This design was run with modified .lib files in place of the original ASAP7 PDK's. Gate delays, capacitances and power were changed (see the excerpt below), so these are not the results of the original ASAP7. The PDK's .lef, .gds and wire RC files are unchanged.

===== src/rtl/fsm_ones_pkg.sv =====
// Shared state encodings and widths for the three-consecutive-ones detectors.
package fsm_ones_pkg;

  localparam int MEALY_STATE_W = 2;
  localparam int MOORE_STATE_W = 2;

  typedef enum logic [MEALY_STATE_W-1:0] {
    ML_S0 = 2'd0,
    ML_S1 = 2'd1,
    ML_S2 = 2'd2
  } mealy_state_t;

  typedef enum logic [MOORE_STATE_W-1:0] {
    MR_S0 = 2'd0,
    MR_S1 = 2'd1,
    MR_S2 = 2'd2,
    MR_S3 = 2'd3
  } moore_state_t;

  // Mealy next state is shared by both Mealy variants.
  function automatic mealy_state_t mealy_next(input mealy_state_t cur, input logic bit_in);
    mealy_state_t nxt;
    nxt = ML_S0;
    if (bit_in) begin
      case (cur)
        ML_S0:   nxt = ML_S1;
        ML_S1:   nxt = ML_S2;
        ML_S2:   nxt = ML_S2;
        default: nxt = ML_S0;
      endcase
    end
    return nxt;
  endfunction

endpackage


===== src/rtl/fsm_ones_mealy_1.sv =====
// Mealy detector with a purely combinational output (zero latency).
//   state | meaning
//   ML_S0 | no ones seen since last 0 / reset
//   ML_S1 | one 1 seen
//   ML_S2 | two or more 1s seen
module fsm_ones_mealy_1
  import fsm_ones_pkg::*;
(
  input  logic clk,
  input  logic reset,
  input  logic data_in,
  output logic detect
);

  mealy_state_t state_q;
  mealy_state_t state_d;

  always_ff @(posedge clk) begin
    if (!reset) state_q <= ML_S0;
    else        state_q <= state_d;
  end

  // Output is gated by reset so nothing escapes while reset is held low.
  always_comb begin
    state_d = mealy_next(state_q, data_in);
    detect  = (state_q == ML_S2) && data_in && reset;
  end

endmodule


===== src/rtl/fsm_ones_mealy_2.sv =====
// Mealy detector whose output is registered, giving one clock of latency.
//   state | meaning
//   ML_S0 | no ones seen since last 0 / reset
//   ML_S1 | one 1 seen
//   ML_S2 | two or more 1s seen
module fsm_ones_mealy_2
  import fsm_ones_pkg::*;
(
  input  logic clk,
  input  logic reset,
  input  logic data_in,
  output logic detect
);

  mealy_state_t state_q;
  mealy_state_t state_d;
  logic         detect_d;
  logic         detect_q;

  always_ff @(posedge clk) begin
    if (!reset) begin
      state_q  <= ML_S0;
      detect_q <= 1'b0;
    end else begin
      state_q  <= state_d;
      detect_q <= detect_d;
    end
  end

  always_comb begin
    state_d  = mealy_next(state_q, data_in);
    detect_d = (state_q == ML_S2) && data_in;
  end

  assign detect = detect_q;

endmodule


===== src/rtl/fsm_ones_moore_1.sv =====
// Moore detector: output decoded from the state register alone.
//   state | meaning
//   MR_S0 | no ones seen since last 0 / reset
//   MR_S1 | one 1 seen
//   MR_S2 | two 1s seen
//   MR_S3 | three or more 1s seen (detect)
module fsm_ones_moore_1
  import fsm_ones_pkg::*;
(
  input  logic clk,
  input  logic reset,
  input  logic data_in,
  output logic detect
);

  moore_state_t state_q;
  moore_state_t state_d;

  always_ff @(posedge clk) begin
    if (!reset) state_q <= MR_S0;
    else        state_q <= state_d;
  end

  always_comb begin
    state_d = MR_S0;
    if (data_in) begin
      case (state_q)
        MR_S0:   state_d = MR_S1;
        MR_S1:   state_d = MR_S2;
        MR_S2:   state_d = MR_S3;
        MR_S3:   state_d = MR_S3;
        default: state_d = MR_S0;
      endcase
    end
    detect = (state_q == MR_S3);
  end

endmodule


===== src/rtl/fsm_ones.sv =====
// Wrapper running the three ones-detector variants side by side on one input.
module fsm_ones
  import fsm_ones_pkg::*;
(
  input  logic clk,
  input  logic reset,
  input  logic data_in,
  output logic detect_mealy_1,
  output logic detect_mealy_2,
  output logic detect_moore_1
);

  fsm_ones_mealy_1 u_mealy_1 (
    .clk     (clk),
    .reset   (reset),
    .data_in (data_in),
    .detect  (detect_mealy_1)
  );

  fsm_ones_mealy_2 u_mealy_2 (
    .clk     (clk),
    .reset   (reset),
    .data_in (data_in),
    .detect  (detect_mealy_2)
  );

  fsm_ones_moore_1 u_moore_1 (
    .clk     (clk),
    .reset   (reset),
    .data_in (data_in),
    .detect  (detect_moore_1)
  );

endmodule


===== config.mk =====
export PLATFORM = asap7
export DESIGN_NAME = fsm_ones
export DESIGN_NICKNAME = d
export VERILOG_FILES = /design/src/rtl/fsm_ones_pkg.sv /design/src/rtl/fsm_ones_mealy_1.sv /design/src/rtl/fsm_ones_mealy_2.sv /design/src/rtl/fsm_ones_moore_1.sv /design/src/rtl/fsm_ones.sv
export SDC_FILE = /design/constraint.sdc
export NUM_CORES = 1
export LEC_CHECK = 0
export BUFFER_PORTS_ARGS = -buffer_cell BUFx2_ASAP7_75t_R
export CAP_MARGIN = 10
export CORE_AREA = 0.8 0.8 4.9 5.1
export CORNER = WC
export CTS_CLUSTER_SIZE = 14
export DETAILED_ROUTE_END_ITERATION = 8
export DIE_AREA = 0 0 5.7 5.9
export GPL_TIMING_DRIVEN = 1
export PLACE_DENSITY_LB_ADDON = 0.12
export SLEW_MARGIN = 20
export SYNTH_ARGS = -nofsm -noshare
export SYNTH_HDL_FRONTEND = slang
export SYNTH_SLANG_ARGS = --single-unit
export TNS_END_PERCENT = 10
export WC_NLDM_LIB_FILES = /design/modified/asap7sc7p5t_AO_RVT_SS_nldm_211120.lib /design/modified/asap7sc7p5t_INVBUF_RVT_SS_nldm_220122.lib /design/modified/asap7sc7p5t_OA_RVT_SS_nldm_211120.lib /design/modified/asap7sc7p5t_SIMPLE_RVT_SS_nldm_211120.lib /design/modified/asap7sc7p5t_SEQ_RVT_SS_nldm_220123.lib

===== constraint.sdc =====
# times in ps, capacitances in fF
create_clock -name clk -period 201 [get_ports clk]
set_input_delay 40.2 -clock clk [delete_from_list [all_inputs] [get_ports clk]]
set_output_delay 40.2 -clock clk [all_outputs]
set_load 1 [all_outputs]

===== asap7_excerpts/config.mk =====
# Excerpt of asap7/config.mk
# A value set with ?= is a default, which the design's own settings replace.
export DONT_USE_CELLS          = *x1p*_ASAP7* *xp*_ASAP7*
export DONT_USE_CELLS          += SDF* ICG*
export MIN_ROUTING_LAYER       ?= M2
export MIN_CLK_ROUTING_LAYER   ?= M4
export MAX_ROUTING_LAYER       ?= M7

===== asap7_excerpts/tech.lef =====
# Excerpt of asap7/lef/asap7_tech_1x_201209.lef
LAYER M2
  TYPE ROUTING ;
  DIRECTION HORIZONTAL ;
  WIDTH 0.018 ;
  PITCH 0.045 0.036 ;
END M2
LAYER M3
  TYPE ROUTING ;
  DIRECTION VERTICAL ;
  PITCH 0.036 ;
  WIDTH 0.018 ;
END M3
LAYER M4
  TYPE ROUTING ;
  DIRECTION HORIZONTAL ;
  PITCH 0.048 ;
  WIDTH 0.024 ;
END M4
LAYER M5
  TYPE ROUTING ;
  DIRECTION VERTICAL ;
  PITCH 0.048 ;
  WIDTH 0.024 ;
END M5
LAYER M6
  TYPE ROUTING ;
  DIRECTION HORIZONTAL ;
  PITCH 0.064 ;
  WIDTH 0.032 ;
END M6
LAYER M7
  TYPE ROUTING ;
  DIRECTION VERTICAL ;
  PITCH 0.064 ;
  WIDTH 0.032 ;
  TYPE ROUTING ;
  DIRECTION VERTICAL ;
END M7
# Excerpt of asap7/lef/asap7sc7p5t_28_R_1x_220121a.lef
SITE asap7sc7p5t
  CLASS CORE ;
  SIZE 0.054 BY 0.270 ;
END asap7sc7p5t

===== asap7_excerpts/setRC.tcl =====
# Excerpt of asap7/setRC.tcl
# Resistance in kohm and capacitance in fF, per um of wire. Final timing uses extracted values instead.
set_layer_rc -layer M2 -resistance 4.62311E-02 -capacitance 1.84542E-01
set_layer_rc -layer M3 -resistance 3.63251E-02 -capacitance 1.53955E-01
set_layer_rc -layer M4 -resistance 2.03083E-02 -capacitance 1.89434E-01
set_layer_rc -layer M5 -resistance 1.93005E-02 -capacitance 1.71593E-01
set_layer_rc -layer M6 -resistance 1.18619E-02 -capacitance 1.76146E-01
set_layer_rc -layer M7 -resistance 1.25311E-02 -capacitance 1.47030E-01
set_wire_rc -signal -resistance 3.23151E-02 -capacitance 1.73323E-01
set_wire_rc -clock -resistance 5.13971E-02 -capacitance 1.44549E-01

===== asap7_excerpts/modified/cells.lib =====
/* Modified .lib (not the original ASAP7 values) */
/* Excerpt of the modified library that the flow read. It holds, for a selection of cell families,
   the type with the most total area after synthesis of run 1. It also covers part of the worst
   setup path after synthesis of run 1. Delay tables are given for some arcs of that path, cut to
   the rows and columns near its slews and loads. The other tables are samples, cut to their first
   index points. Units and nominal conditions, the same in each file, are given once. Everything
   else is left out. */
/* /design/modified/asap7sc7p5t_INVBUF_RVT_SS_nldm_220122.lib (modified) */
library (asap7sc7p5t_INVBUF_RVT_SS_nldm_211120) {
  delay_model : table_lookup;
  capacitive_load_unit (1,ff);
  leakage_power_unit : "1pW";
  time_unit : "1ps";
  voltage_unit : "1V";
  input_threshold_pct_fall : 50;
  input_threshold_pct_rise : 50;
  nom_voltage : 0.63;
  output_threshold_pct_fall : 50;
  output_threshold_pct_rise : 50;
  slew_lower_threshold_pct_fall : 10;
  slew_lower_threshold_pct_rise : 10;
  slew_upper_threshold_pct_fall : 90;
  slew_upper_threshold_pct_rise : 90;
  lu_table_template (delay_template_7x7_x1) {
    variable_1 : input_net_transition;
    variable_2 : total_output_net_capacitance;
  }
  cell (INVx1_ASAP7_75t_R) {
    area : 0.04374;
    leakage_power () {
      value : 1414.32;
    }
    pin (Y) {
      direction : output;
      function : "!A";
      timing () {
        related_pin : "A";
        timing_sense : negative_unate;
        timing_type : combinational;
        cell_rise (delay_template_7x7_x1) {
          index_1 ("20, 40, 80");
          index_2 ("0.72, 1.44");
          values ( \
            "9.7344, 12.8184", \
            "12.9073, 17.1688", \
            "17.1071, 23.041" \
          );
        }
      }
    }
    pin (A) {
      direction : input;
      capacitance : 0.694519;
    }
  }
}
/* /design/modified/asap7sc7p5t_OA_RVT_SS_nldm_211120.lib (modified) */
library (asap7sc7p5t_OA_RVT_SS_nldm_211120) {
  lu_table_template (delay_template_7x7_x1) {
    variable_1 : input_net_transition;
    variable_2 : total_output_net_capacitance;
  }
  cell (OA211x2_ASAP7_75t_R) {
    area : 0.11664;
    leakage_power () {
      value : 2289.61;
    }
    pin (Y) {
      direction : output;
      function : "(A1 * B * C) + (A2 * B * C)";
      timing () {
        related_pin : "A1";
        timing_sense : positive_unate;
        timing_type : combinational;
        cell_rise (delay_template_7x7_x1) {
          index_1 ("5, 10");
          index_2 ("1.44, 2.88, 5.76");
          values ( \
            "29.1321, 34.156, 42.5655", \
            "30.2005, 35.212, 43.6317" \
          );
        }
      }
    }
    pin (A1) {
      direction : input;
      capacitance : 0.493245;
    }
    pin (A2) {
      direction : input;
      capacitance : 0.524729;
    }
    pin (B) {
      direction : input;
      capacitance : 0.397787;
    }
    pin (C) {
      direction : input;
      capacitance : 0.40892;
    }
  }
}
/* /design/modified/asap7sc7p5t_SIMPLE_RVT_SS_nldm_211120.lib (modified) */
library (asap7sc7p5t_SIMPLE_RVT_SS_nldm_211120) {
  lu_table_template (delay_template_7x7_x1) {
    variable_1 : input_net_transition;
    variable_2 : total_output_net_capacitance;
  }
  power_lut_template (power_template_7x7_x1) {
    variable_1 : input_transition_time;
    variable_2 : total_output_net_capacitance;
  }
  cell (AND4x2_ASAP7_75t_R) {
    area : 0.11664;
    leakage_power () {
      value : 4070.56;
    }
    pin (Y) {
      direction : output;
      function : "(A * B * C * D)";
      timing () {
        related_pin : "B";
        timing_sense : positive_unate;
        timing_type : combinational;
        cell_rise (delay_template_7x7_x1) {
          index_1 ("5, 10, 20");
          index_2 ("1.44, 2.88");
          values ( \
            "38.4975, 44.2081", \
            "39.4436, 45.1506", \
            "41.2498, 46.9436" \
          );
        }
      }
      internal_power () {
        related_pin : "D";
        rise_power (power_template_7x7_x1) {
          index_1 ("5, 10, 20");
          index_2 ("1.44, 2.88");
          values ( \
            "0.179617, 0.182205", \
            "0.178504, 0.18077", \
            "0.174412, 0.176722" \
          );
        }
      }
    }
    pin (A) {
      direction : input;
      capacitance : 0.53536;
    }
    pin (B) {
      direction : input;
      capacitance : 0.494841;
    }
    pin (C) {
      direction : input;
      capacitance : 0.491321;
    }
    pin (D) {
      direction : input;
      capacitance : 0.508463;
    }
  }
  cell (NOR2x1_ASAP7_75t_R) {
    area : 0.08748;
    leakage_power () {
      value : 1677.14;
    }
    pin (Y) {
      direction : output;
      function : "(!A * !B)";
      timing () {
        related_pin : "A";
        timing_sense : negative_unate;
        timing_type : combinational;
        cell_rise (delay_template_7x7_x1) {
          index_1 ("5, 10, 20");
          index_2 ("0.72, 1.44");
          values ( \
            "10.598, 14.132", \
            "11.8384, 15.3987", \
            "13.9857, 17.5726" \
          );
        }
      }
    }
    pin (A) {
      direction : input;
      capacitance : 0.836782;
    }
    pin (B) {
      direction : input;
      capacitance : 0.850532;
    }
  }
  cell (XOR2x1_ASAP7_75t_R) {
    area : 0.17496;
    leakage_power () {
      value : 3277.56;
    }
    pin (Y) {
      direction : output;
      function : "(A * !B) + (!A * B)";
      timing () {
        related_pin : "A";
        timing_sense : positive_unate;
        timing_type : combinational;
        when : "!B";
        cell_rise (delay_template_7x7_x1) {
          index_1 ("5, 10, 20");
          index_2 ("0.72, 1.44, 2.88");
          values ( \
            "14.3679, 17.2795, 22.8356", \
            "15.409, 18.3194, 23.8724", \
            "17.4934, 20.3692, 25.9009" \
          );
        }
      }
      internal_power () {
        related_pin : "B";
        when : "!A";
        rise_power (power_template_7x7_x1) {
          index_1 ("5, 10");
          index_2 ("0.72, 1.44");
          values ( \
            "0.190954, 0.191277", \
            "0.186311, 0.186756" \
          );
        }
      }
    }
    pin (A) {
      direction : input;
      capacitance : 1.90023;
    }
    pin (B) {
      direction : input;
      capacitance : 1.91061;
    }
  }
}
/* /design/modified/asap7sc7p5t_SEQ_RVT_SS_nldm_220123.lib (modified) */
library (asap7sc7p5t_SEQ_RVT_SS_nldm_220123) {
  lu_table_template (delay_template_7x7) {
    variable_1 : input_net_transition;
    variable_2 : total_output_net_capacitance;
  }
  power_lut_template (passive_power_template_7x1) {
    variable_1 : input_transition_time;
  }
  cell (DFFHQNx1_ASAP7_75t_R) {
    area : 0.2916;
    leakage_power () {
      value : 4690.88;
    }
    pin (QN) {
      direction : output;
      function : "IQN";
      timing () {
        related_pin : "CLK";
        timing_sense : non_unate;
        timing_type : rising_edge;
        cell_fall (delay_template_7x7) {
          index_1 ("5, 10, 20");
          index_2 ("2.88, 5.76");
          values ( \
            "83.103, 100.619", \
            "84.779, 102.3", \
            "88.0996, 105.628" \
          );
        }
      }
    }
    pin (CLK) {
      direction : input;
      capacitance : 0.5181;
      internal_power () {
        when : "(!D * !QN)";
        fall_power (passive_power_template_7x1) {
          index_1 ("5, 10");
          values ( \
            "0.356529, 0.354867" \
          );
        }
      }
    }
    pin (D) {
      direction : input;
      capacitance : 0.608682;
    }
    ff (IQN,IQNN) {
      clocked_on : "CLK";
      next_state : "!D";
    }
  }
}

Results with the modified .lib:
Word-level counts from Yosys, hierarchy flattened:

Cells that the tools add are included.

* flip-flop bits (word level): 7
* bits of input ports: 3
* output and inout bits: 3

* equal/unequal tests: 7
* multiplexer cells: 3
* reductions and logical operators: 10

Operators by type and width (number)
* 2-bit == test (second input constant): 4
* 2-bit one-hot mux with 2 select lines: 2
* 2-bit by 1-bit == test with 1-bit output (second input constant): 3
* 2-bit logical NOT: 3
* 2-bit one-hot mux with 3 select lines: 1
* 2-bit OR reduction: 3
* 1-bit logical AND: 3
* 2-bit AND reduction: 1

Longest topological paths before layout:

Gate-level depths: netlist of run 1.

* depth in word-level cells: 3
* depth in mapped cells: 2

Modules after synthesis:

Synthesis of run 1 repeated with hierarchy kept, for this count alone.

* cell total of the unflattened synthesis: 23
* area total of the unflattened synthesis: 3.616 um^2

Modules (own cells, without submodules)
* fsm_ones_mealy_2: instances 1, cells an instance 9, area each 1.473 um^2
* fsm_ones_mealy_1: instances 1, cells an instance 7, area each 1.137 um^2
* fsm_ones_moore_1: instances 1, cells an instance 7, area each 1.006 um^2

Worst setup path after synthesis of run 1:

Ideal clock, no wire load.

* path kind: flip-flop to output port
* from: register u_mealy_1.state_q[1]
* to: output port detect_mealy_1
* arrival: 133.6 ps
* required time: 160.8 ps
* path slack: 27.2 ps
* stages on the path, launching flop included: 3
* path buffers: 0
* path through: DFFHQNx1 -> INVx1 -> AND4x2

* cells in the longest elaborated chain, start to end: 3

Ends and longest elaborated chain
* start: declaration: RTL line fsm_ones_mealy_1.sv:15 `mealy_state_t state_q;`
* start signal: assignment: RTL line fsm_ones_mealy_1.sv:20 `else state_q <= state_d;`
* 2-bit == test: RTL line fsm_ones_mealy_1.sv:26 `detect = (state_q == ML_S2) && data_in && reset;`
* 1-bit logical AND (2 in series): RTL line fsm_ones_mealy_1.sv:26
* end: declaration: RTL line fsm_ones.sv:8 `output logic detect_mealy_1,`

No other way between the ends.

Final worst setup path of run 1:

Ends and elaborated chain as after synthesis.

Use of the excerpt's cells after synthesis of run 1:

Instances and area
* DFFHQNx1: number 7, area of all instances 2.041 um^2
* AND4x2: number 4, area of all instances 0.467 um^2
* XOR2x1: number 2, area of all instances 0.350 um^2
* OA211x2: number 2, area of all instances 0.233 um^2
* INVx1: number 5, area of all instances 0.219 um^2
* NOR2x1: number 1, area of all instances 0.087 um^2
* other types (1): number 2, area of all instances 0.204 um^2
* total: number 23, area of all instances 3.601 um^2

Slew, load and delay along the worst setup path after synthesis of run 1:

Ideal clock, no wire load.

* path kind: flip-flop to output port
* clock arrival at the launching flip-flop: 0.0 ps

Arc by arc
* DFFHQNx1: pins CLK to QN, edges rise to fall, input slew 0.0 ps, fanout 3, output load 3.03 fF, arc delay 82.3 ps, output arrival 82.3 ps
* INVx1: pins A to Y, edges fall to rise, input slew 51.8 ps, fanout 1, output load 0.49 fF, arc delay 12.7 ps, output arrival 95.0 ps
* AND4x2: pins B to Y, edges rise to rise, input slew 14.9 ps, fanout 1, output load 1.00 fF, arc delay 38.6 ps, output arrival 133.6 ps

* arrival: 133.6 ps
* required time: 160.8 ps
* path slack: 27.2 ps

Results with the modified .lib:
==> results.md, run 1 <==
* CORE AREA at 16.4 um2
* Final wirelength at between 50 and 60 um
* Failing checks: setup timing
* Fmax at approximately 4500 MHz
* Initial DRC count at 0
* M4 WL at around 4 um
* Ys async rst share at 0%
* Gate Count Post-Synth at 23
* Root Driver: BUFx2
* Worst EP required at 161 ps
* Max cap viols at 0
* Area Growth Syn to Fin at 47.4%
* TritonCTS buffer count at 3
* Share of the synthesized area in the top cell type at a little under three fifths
* Crit path arrival time at ~180 ps
* Synth area leader: DFFHQNx1
* Synth top area cells: DFFHQNx1 57%, AND4x2 13%, XOR2x1 9.7%
* FF+latch count, synth at 7
* Setup Buffers After CTS at 0
* Hold Vio Cnt, Final at 0
* Max Clock Skew at 0.856 ps
* Final nets at 38
* Maximum vdd drop at between 1500 and 2000 uV
* Pwr dens at approximately 13000 nW/um2
* Hpwl dp at around 40 um
* Rows at 15
* Mapped Avg Cell Area at ~0.16 um2
* Worst-Margin Slew at just over 60 ps
* Full die area at 33.6 um2
* Share of layout cells above drive strength 1 at 55.9%
* Final Max Tran Viols at 0
* Register area share after synthesis at approximately 57%
* Pre-antenna DRT Iters at 1
* PnR worst setup slack at -20.2 ps
* # H-tree levels at 1
* Worst Hold Class: primary input to flop
* Fin crit period at around 220 ps
* Top FF cell, synth: DFFHQNx1
* Switching pwr at 17.6 uW
* Element type at the critical path start: flop
* Peak fanout along the critical path at 2
* Tot GR Track Use at under 10%
* Synth top cells by count: 7 x DFFHQNx1, 5 x INVx1, 4 x AND4x2
* Slew HR at 80.8%
* Hold-fix buffer count after cts at 0
* Routed length on M2 at 21 um
* GRT Residual Overflow at 0
* Final setup fails at 1
* Final RePlAce weighted congestion at 0.461
* Initial Utilization at between 20% and 30%
* Power Internal at between 50 and 60 uW
* Mapped cell area at ~3.6 um2
* LEAKAGE at between 90 and 100 nW
* M3 wire len at 22 um
* I/O Pins at 6
* Die X at approximately 5.7 um
* # clock sinks at 7
* Fin crit share at 110%
* Unique cell type count in the Yosys netlist at 7
* Post-route DRC at 0
* Mapped Nets at 26
* Status: finished, violations left
* Worst hold slack at approximately 26 ps
* Worst skew pair latency at 36 ps
* Clock power share at 50.4%
* Placed insts at 60
* Worst Setup End Kind: primary output
* Comb power frac at a little under a tenth
* Largest net degree at the start of global routing at 9
* Critical path class: flop to primary output
* Post-route ant nets at 0
* Most frequent cell after synthesis: DFFHQNx1
* Sw Share at 25.0%
* Sequential power share at about two fifths
* CTS tree: built
* Reg2reg path depth at 3
* Hold depth at 2
* Pwr Total at between 70 and 80 uW
* Global-route wire length before repair at 92 um
* RSZ-0062 raised after global routing: true
* Die Y at slightly below 6 um
* Routed len/inst at ~0.8 um
* Via count at between 200 and 250
* Max clock buf depth at 2
* Layout Cells excl Fill at 64
* # diodes at 0
* IO Port Bufs at 5
* Number of global-route vias before repair at ~250
* Via-per-instance ratio at 3.64
* Clk slew on worst S/H paths at around 18 ps
* Synth warn at 1
-- metrics by stage --
stage / instance area (um2) / setup slack (ps) / setup TNS [ps] / utilization [%]
final: 5.31 / -20.2 / -20.2 / 32.4
after global routing: 5.31 / -26.6 / -28.0 / 32.4
after CTS: 5.29 / -21.2 / -21.2 / 32.3
after detailed placement: 4.99 / 22.8 / 0 / 30.4
after global placement: 4.99 / 24.2 / 0 / 30.4
after floorplan: 3.60 / 27.2 / 0 / -
-- flip-flops by register name, indices dropped and copies added, names as in the netlist --
signal / cells
u_mealy_2.detect: 1
u_mealy_1.state_q: 2
u_moore_1.state_q: 2
u_mealy_2.state_q: 2
-- layout by cell type (no fill, tap or decap) --
master,count
BUFx2,9
DFFHQNx1,7
INVx1,5
AND4x2,4
OA211x2,2
XOR2x1,2
AND3x2,2
BUFx3,2
NOR2x1,1
-- cell families after synthesis --
family | Yosys count | synth area share, %
simple gates | 7 | 21.1
xor+xnor | 2 | 9.72
compound gates | 2 | 6.48
buf+inv | 5 | 6.07
flops | 7 | 56.7
-- worst max-delay path: stages (launching register included) --
cell      delay [ps]
DFFHQNx1          77
INVx1             12
AND4x2            38
BUFx3             17
-- timing repair --
item,4_1_cts,5_1_grt
cloned,0,0
endpoints found under the setup margin,1,2
pin swaps,0,1
gates resized for setup,1,1
-- area by class of cell --
| cell class | instances | area (um2) |
|---|---|---|
| Clock buffer | 4 | 0.292 |
| Fill cell | 89 | 11.1 |
| Inverter | 5 | 0.219 |
| Multi-Input combinational cell | 11 | 1.34 |
| Sequential cell | 7 | 2.04 |
| Tap cell | 30 | 0.875 |
| Timing Repair Buffer | 7 | 0.539 |
-- path summary, 6_finish.rpt --
path	start	end	slack (ps)
worst max register to register	u_mealy_1.state_q[1]	u_mealy_1.state_q[1]	36
worst min-delay path	data_in	u_mealy_1.state_q[1]	26
worst max-delay path	u_mealy_1.state_q[1]	detect_mealy_1	-20
worst min register to register	u_mealy_2.state_q[0]	u_mealy_2.detect	88
-- routing by layer --
layer	track usage, %	part of all wire, %	vias to the layer above
M7	0	0	-
M6	0	0	0
M5	3.29	7.7	0
M4	1.72	7.7	6
M3	3.94	42	13
M2	4.00	40	117
M1	-	-	97
-- power by group through the flow --
| stage | combinational (mW) | sequential, mW | clock (mW) |
|---|---|---|---|
| global placement | 0.00623 | 0.0290 | 0 |
| finish | 0.00636 | 0.0285 | 0.0354 |
| CTS | 0.00640 | 0.0285 | 0.0359 |
| floorplan | 0.00352 | 0.0292 | 0 |
| global route | 0.00669 | 0.0285 | 0.0382 |
| detailed placement | 0.00635 | 0.0291 | 0 |
Note: power is estimated with default switching activity, not from simulation.
==> run 2: changes to the inputs <==
--- a/config.mk
+++ b/config.mk
@@ -7,11 +7,12 @@
 export LEC_CHECK = 0
 export BUFFER_PORTS_ARGS = -buffer_cell BUFx2_ASAP7_75t_R
 export CAP_MARGIN = 10
-export CORE_AREA = 0.8 0.8 4.9 5.1
+export CORE_AREA = 1.2 1.2 5.3 5.5
 export CORNER = WC
 export CTS_CLUSTER_SIZE = 14
 export DETAILED_ROUTE_END_ITERATION = 8
-export DIE_AREA = 0 0 5.7 5.9
+export DIE_AREA = 0 0 6.5 6.7
+export GPL_ROUTABILITY_DRIVEN = 0
 export GPL_TIMING_DRIVEN = 1
 export PLACE_DENSITY_LB_ADDON = 0.12
 export SLEW_MARGIN = 20
==> constraint.sdc (replaced) <==
# times in ps, capacitances in fF
create_clock -name clk -period 201 [get_ports clk]
set_input_delay 10.05 -clock clk [delete_from_list [all_inputs] [get_ports clk]]
set_output_delay 10.05 -clock clk [all_outputs]
set_load 1 [all_outputs]
Results with the modified .lib:
==> results.md, run 2 (synthesis results as in run 1) <==
* Status: finished, final reports clean
* Slew HR at 81.2% (+0.45 points)
* Die X at 6.50 um (+14%)
* Number of global-route vias before repair at 233 (-5.3%)
* Crit path arrival time at 184 ps (+3 ps)
* Tot GR Track Use at 2.03% (-0.51 points)
* Root Driver: BUFx2
* I/O Pins at 6 (unchanged)
* Power Internal at 53.2 uW (+1.3%)
* Hold depth at 3 (+1)
* Fill cells at 88 (-1.1%)
* Critical-path top delay cell: DFFHQNx1
* Layout Cells excl Fill at 67 (+4.7%)
* Max Clock Skew at 2.18 ps (+1.32 ps)
* Largest net degree at the start of global routing at 9 (unchanged)
* Via-per-instance ratio at 3.57 (-2.0%)
* Max cap viols at 0 (unchanged)
* Switching pwr at 17.0 uW (-3.2%)
* Regs by FF count: u_mealy_1.state_q (2), u_mealy_2.state_q (2), u_moore_1.state_q (2)
* Worst-Margin Slew at 60.1 ps (-1.45 ps)
* # H-tree levels at 1 (unchanged)
* Rows at 15 (unchanged)
* Worst-path cell chain: INVx1 > AND4x2 > BUFx3
* RSZ-0062 raised after global routing: true
* Clk slew on worst S/H paths at 16 ps (about the same)
* Initial DRC count at 3 (+3)
* Peak fanout along the critical path at 3 (+1)
* Post-route DRC at 0 (unchanged)
* Final nets at 41 (+7.9%)
* Fin crit share at 96.5% (-14 points)
* # diodes at 0 (unchanged)
* Reg2reg start: u_mealy_1.state_q[1]
* Hold Vio Cnt, Final at 0 (unchanged)
* Routed len/inst at 0.821 um (+1.0%)
* Combined area of the multi-input logic cells at 1.34 um2 (unchanged)
* IO Port Bufs at 5 (unchanged)
* FF-to-FF End: u_mealy_1.state_q[1]
* LEAKAGE at 101 nW (+5.1%)
* Die Y at 6.70 um (+14%)
* Commonest non-fill, non-tap cell in the layout: BUFx2
* Worst EP required at 191 ps (+30 ps)
* Sequential power share at 40.6% (about the same)
* Reg2reg path depth at 4 (+1)
* Worst skew pair latency at 36 ps (about the same)
* Share of layout cells above drive strength 1 at 59.5% (+3.6 points)
* Crit path largest cell delay at 80 ps (+3 ps)
* Via count at 239 (+2.6%)
* Final Max Tran Viols at 0 (unchanged)
* Sw Share at 24.2% (-0.84 points)
* Comb power frac at 10.2% (+1.1 points)
* Max clock buf depth at 2 (unchanged)
* Critical path class: flop to primary output
* # clock sinks at 7 (unchanged)
* Clock power share at 49.2% (-1.2 points)
* Fin crit period at 194 ps (-27.3 ps)
* Global-route wire length before repair at 100 um (+8.7%)
* Min-Delay Startpoint: reset
* Final wirelength at 55 um (+5.8%)
* Placed insts at 58 (-3.3%)
* Setup TNS at 0 ps (+20.2 ps)
* CORE AREA at 16.4 um2 (unchanged)
* Initial Utilization at 22.0% (unchanged)
* Area Growth Syn to Fin at 53.0%
* TritonCTS buffer count at 3 (unchanged)
* Element type at the critical path start: flop
* CTS tree: built
* GRT Residual Overflow at 0 (unchanged)
* Register area at 2.04 um2 (unchanged)
* Worst Setup End Kind: primary output
* Pwr dens at 12800 nW/um2 (-3.5%)
* Fmax at 5160 MHz (+14%)
* Final setup fails at 0 (-1)
* Pre-antenna DRT Iters at 2 (+1)
* Most frequent cells in the layout: 13 x BUFx2, 7 x DFFHQNx1, 5 x INVx1
* Worst Hold Class: primary input to flop
* Worst Hold Path EP: u_mealy_2.state_q[1]
* Post-route ant nets at 0 (unchanged)
* Full die area at 43.6 um2 (+29%)
* Maximum vdd drop at 2250 uV (+48%)
* FF-to-FF setup slack at 17 ps (-19 ps)
==> run 2: cell types whose count changed in the layout (fill, tap and decap cells not counted), sizes merged <==
cell,previous run,this run
BUF,11,14
==> run 2: power by group through the flow <==
stage	Sequential (mW)	Combinational, mW	Clock (mW)
after floorplan	0.0292	0.00352	0
after global placement	0.0293	0.00527	0
after detailed placement	0.0294	0.00537	0
after CTS	0.0288	0.00631	0.0351
after global routing	0.0286	0.00754	0.0367
final	0.0285	0.00715	0.0346
==> run 2: layout make-up <==
type                       count  share of cell area (%)
timing repair buffer          10                    13.5
inverter                       5                    3.97
multi-input combinational     11                    24.3
clock buffer                   4                    5.29
sequential                     7                    37.0
tap                           30                    15.9
==> run 2: worst max-delay path by stage <==
| stage | from | end | slack [ps] | cells past startpoint |
|---|---|---|---|---|
| after floorplan | u_mealy_2.state_q[1] | u_mealy_2.state_q[1] | 40 | 2 |
| after global placement | u_mealy_2.state_q[1] | u_mealy_2.state_q[1] | 37 | 2 |
| after detailed placement | u_mealy_2.state_q[1] | u_mealy_2.state_q[1] | 37 | 2 |
| after CTS | u_mealy_1.state_q[1] | detect_mealy_1 | -4 | 3 |
| after global routing | u_mealy_1.state_q[1] | detect_mealy_1 | -0.4 | 3 |
| final | u_mealy_1.state_q[1] | detect_mealy_1 | 7 | 3 |
==> run 2: critical path, delay by kind of cell (launching register included) <==
| family | cells | cell delay (ps) |
|---|---|---|
| buf+inv | 2 | 29 |
| flops | 1 | 80 |
| simple gates | 1 | 38 |
==> run 2: what timing repair did <==
action	CTS	global route
gates resized for setup	1	0
endpoints found under the setup margin	1	1
setup buffers	0	2
hold endpoints to repair	5	0
hold buffers	3	0
==> run 2: per-layer routing <==
layer / GRT usage, % / vias up / wire length [um]
M1: - / 102 / -
M2: 3.85 / 114 / 21
M3: 2.74 / 16 / 22
M4: 1.75 / 7 / 7
M5: 2.06 / 0 / 3
M6: 0 / 0 / 0
M7: 0 / - / 0
==> run 2: stage by stage <==
stage	area (um2)	power, mW	hold WS [ps]	util [%]	setup WS (ps)
3_3_place_gp	4.84	0.0346	38.0	29.5	37.5
4_1_cts	5.37	0.0702	14.3	32.7	-4.16
5_1_grt	5.51	0.0729	15.0	33.6	-0.431
6_report	5.51	0.0703	15.3	33.6	7.04
2_1_floorplan	3.60	0.0328	11.7	-	39.8
3_5_place_dp	4.84	0.0348	38.8	29.5	36.6
==> run 3: changes to the inputs <==
--- a/config.mk
+++ b/config.mk
@@ -5,6 +5,7 @@
 export SDC_FILE = /design/constraint.sdc
 export NUM_CORES = 1
 export LEC_CHECK = 0
+export ABC_AREA = 1
 export BUFFER_PORTS_ARGS = -buffer_cell BUFx2_ASAP7_75t_R
 export CAP_MARGIN = 10
 export CORE_AREA = 1.2 1.2 5.3 5.5
@@ -15,6 +16,7 @@
 export GPL_ROUTABILITY_DRIVEN = 0
 export GPL_TIMING_DRIVEN = 1
 export PLACE_DENSITY_LB_ADDON = 0.12
+export REMOVE_ABC_BUFFERS = 1
 export SLEW_MARGIN = 20
 export SYNTH_ARGS = -nofsm -noshare
 export SYNTH_HDL_FRONTEND = slang
Results with the modified .lib:
==> results.md, run 3 <==
* Status: finished, final reports clean
* Final Max Tran Viols at 0 (unchanged)
* Regs by FF count: u_mealy_1.state_q (2), u_mealy_2.state_q (2), u_moore_1.state_q (2)
* Synth warn at 1 (unchanged)
* Rows at 15 (unchanged)
* Pre-antenna DRT Iters at 1 (-1)
* Critical path class: flop to primary output
* Setup TNS at 0 ps (unchanged)
* Setup Buffers After CTS at 0 (unchanged)
* Share of layout cells above drive strength 1 at 27.8% (-32 points)
* Max cap viols at 0 (unchanged)
* Initial Utilization at 24.0% (+2.0 points)
* Fin crit share at 93.1% (-3.4 points)
* Worst-Margin Slew at 63.8 ps (+3.73 ps)
* Hold-fix buffer count after cts at 0 (-3)
* Number of global-route vias before repair at 221 (-5.2%)
* Final wirelength at 50 um (-9.1%)
* Die X at 6.50 um (unchanged)
* IO Port Bufs at 5 (unchanged)
* Hpwl dp at ~38 um
* Fin crit period at 187 ps (-6.79 ps)
* Fill cells at 89 (+1.1%)
* Share of the synthesized area in the top cell type at 51.9% (-4.8 points)
* TritonCTS buffer count at 3 (unchanged)
* Synth top cells by count: 7 x DFFHQNx1, 6 x INVx1, 5 x NOR2x1, 4 x NOR3x1
* Reg2reg path depth at 3 (-1)
* Element type at the critical path start: flop
* Placed insts at 62 (+6.9%)
* Critical Path End: detect_mealy_1
* Slew HR at 80.1% (-1.2 points)
* Via-per-instance ratio at 3.26 (-8.7%)
* Worst hold slack at 2.87 ps (-12.5 ps)
* Via count at 215 (-10%)
* RSZ-0062 raised after global routing: false
* Final setup fails at 0 (unchanged)
* Max clock buf depth at 2 (unchanged)
* I/O Pins at 6 (unchanged)
* Commonest non-fill, non-tap cell in the layout: BUFx2
* Worst Hold Class: primary input to flop
* Worst slack, placed at 45.7 ps (+9.12 ps)
* Most frequent cell after synthesis: DFFHQNx1
* Crit path arrival time at 177 ps (-7 ps)
* Worst Setup End Kind: primary output
* Peak fanout along the critical path at 3 (unchanged)
* # diodes at 0 (unchanged)
* CORE AREA at 16.4 um2 (unchanged)
* FF-to-FF setup slack at 51 ps (+34 ps)
* LEAKAGE at 80.2 nW (-20%)
* Area Growth Syn to Fin at 38.9%
* Initial DRC count at 0 (-3)
* Layout Cells excl Fill at 66 (-1.5%)
* Resized Gates After CTS at 0 (-1)
* PnR worst setup slack at 13.8 ps (+6.79 ps)
* Synth area leader: DFFHQNx1
* Critical path origin: u_mealy_1.state_q[0]
* GRT Residual Overflow at 0 (unchanged)
* Root Driver: BUFx2
* Reg2reg start: u_mealy_2.state_q[1]
* Max Clock Skew at 2.01 ps (-0.162 ps)
* Clk slew on worst S/H paths at 17 ps (about the same)
* Worst skew pair latency at 36 ps (about the same)
* Fmax at 5340 MHz (+3.6%)
* Mapped Avg Cell Area at 0.146 um2 (-6.9%)
* Global-route wire length before repair at 92 um (-8.0%)
* Synth top area cells: DFFHQNx1 52%, NOR3x1 16%, NOR2x1 11%
* FF-to-FF End: u_mealy_2.state_q[1]
* Routed len/inst at 0.758 um (-7.7%)
* Register area share after synthesis at 51.9% (-4.8 points)
* Pwr dens at 12600 nW/um2 (-1.2%)
* Largest net degree at the start of global routing at 9 (unchanged)
* Post-route DRC at 0 (unchanged)
* Unique cell type count in the Yosys netlist at 7 (unchanged)
* Final nets at 40 (-2.4%)
* Post-route ant nets at 0 (unchanged)
* Mapped cell area at 3.94 um2 (+9.3%)
* Gate Count Post-Synth at 27 (+17%)
* Full die area at 43.6 um2 (unchanged)
* Die Y at 6.70 um (unchanged)
* # clock sinks at 7 (unchanged)
* Worst EP required at 191 ps (about the same)
* Maximum vdd drop at 1900 uV (-16%)
* CTS tree: built
* Most frequent cells in the layout: 9 x BUFx2, 7 x DFFHQNx1, 6 x INVx1
* Top FF cell, synth: DFFHQNx1
* Pwr Total at 68.9 uW (-2.0%)
* FF+latch count, synth at 7 (unchanged)
* # H-tree levels at 1 (unchanged)
* Hold Vio Cnt, Final at 0 (unchanged)
* Ys async rst share at 0% (unchanged)
* Tot GR Track Use at 1.95% (-0.085 points)
[run 3: cell count changes after synthesis, sizes merged]
cell	delta
XOR2	-2
AOI21	+2
AND3	-2
OA211	-2
AND4	-4
NOR2	+4
NOR3	+4
NAND2	+3
INV	+1
[run 3: logic make-up (layout without fill, tap and decap cells)]
family / after synthesis / in the layout / synth area share [%]
buf+inv: 6 / 15 / 6.67
compound gates: 2 / 2 / 5.93
simple gates: 12 / 12 / 35.6
flops: 7 / 7 / 51.9
[run 3: per-layer routing]
layer | wire (um) | share of wire (%) | vias to the layer above | GRT usage (%)
M7 | 0 | 0 | - | 0
M6 | 0 | 0 | 0 | 0
M5 | 3 | 6.0 | 0 | 2.06
M4 | 3 | 6.0 | 6 | 1.45
M3 | 18 | 36 | 10 | 2.44
M2 | 25 | 50 | 101 | 4.02
M1 | - | - | 98 | -
[run 3: worst min-delay path by stage]
stage,startpoint,to,slack (ps),depth (start not counted)
2_1_floorplan,reset,u_moore_1.state_q[0],21,2
3_3_place_gp,reset,u_moore_1.state_q[1],43,3
3_5_place_dp,reset,u_moore_1.state_q[1],44,3
4_1_cts,reset,u_moore_1.state_q[1],3,3
5_1_grt,reset,u_moore_1.state_q[1],3,3
6_report,reset,u_moore_1.state_q[1],3,3
[run 3: power breakdown]
part           switching (mW)  leakage [nW]  internal (mW)
Sequential            0.00166          27.9         0.0271
Clock                  0.0133          6.56         0.0214
Combinational         0.00328          45.7        0.00202
[run 3: critical path: stages (launching register included)]
cell and delay, ps:
DFFHQNx1 88, INVx1 16, NOR3x1 15, BUFx2 22
[run 3: layout make-up]
cell class	instances	area, um2	share of cell area [%]
multi-input combinational	14	1.63	29.9
inverter	6	0.262	4.80
clock buffer	4	0.292	5.33
timing repair buffer	5	0.365	6.67
sequential	7	2.04	37.3
tap	30	0.875	16.0
[run 3: metrics by stage]
| step | cell area (um2) | utilization (%) |
|---|---|---|
| after floorplan | 3.94 | - |
| after global placement | 5.18 | 31.6 |
| after detailed placement | 5.18 | 31.6 |
| after CTS | 5.47 | 33.3 |
| after global routing | 5.47 | 33.3 |
| final | 5.47 | 33.3 |
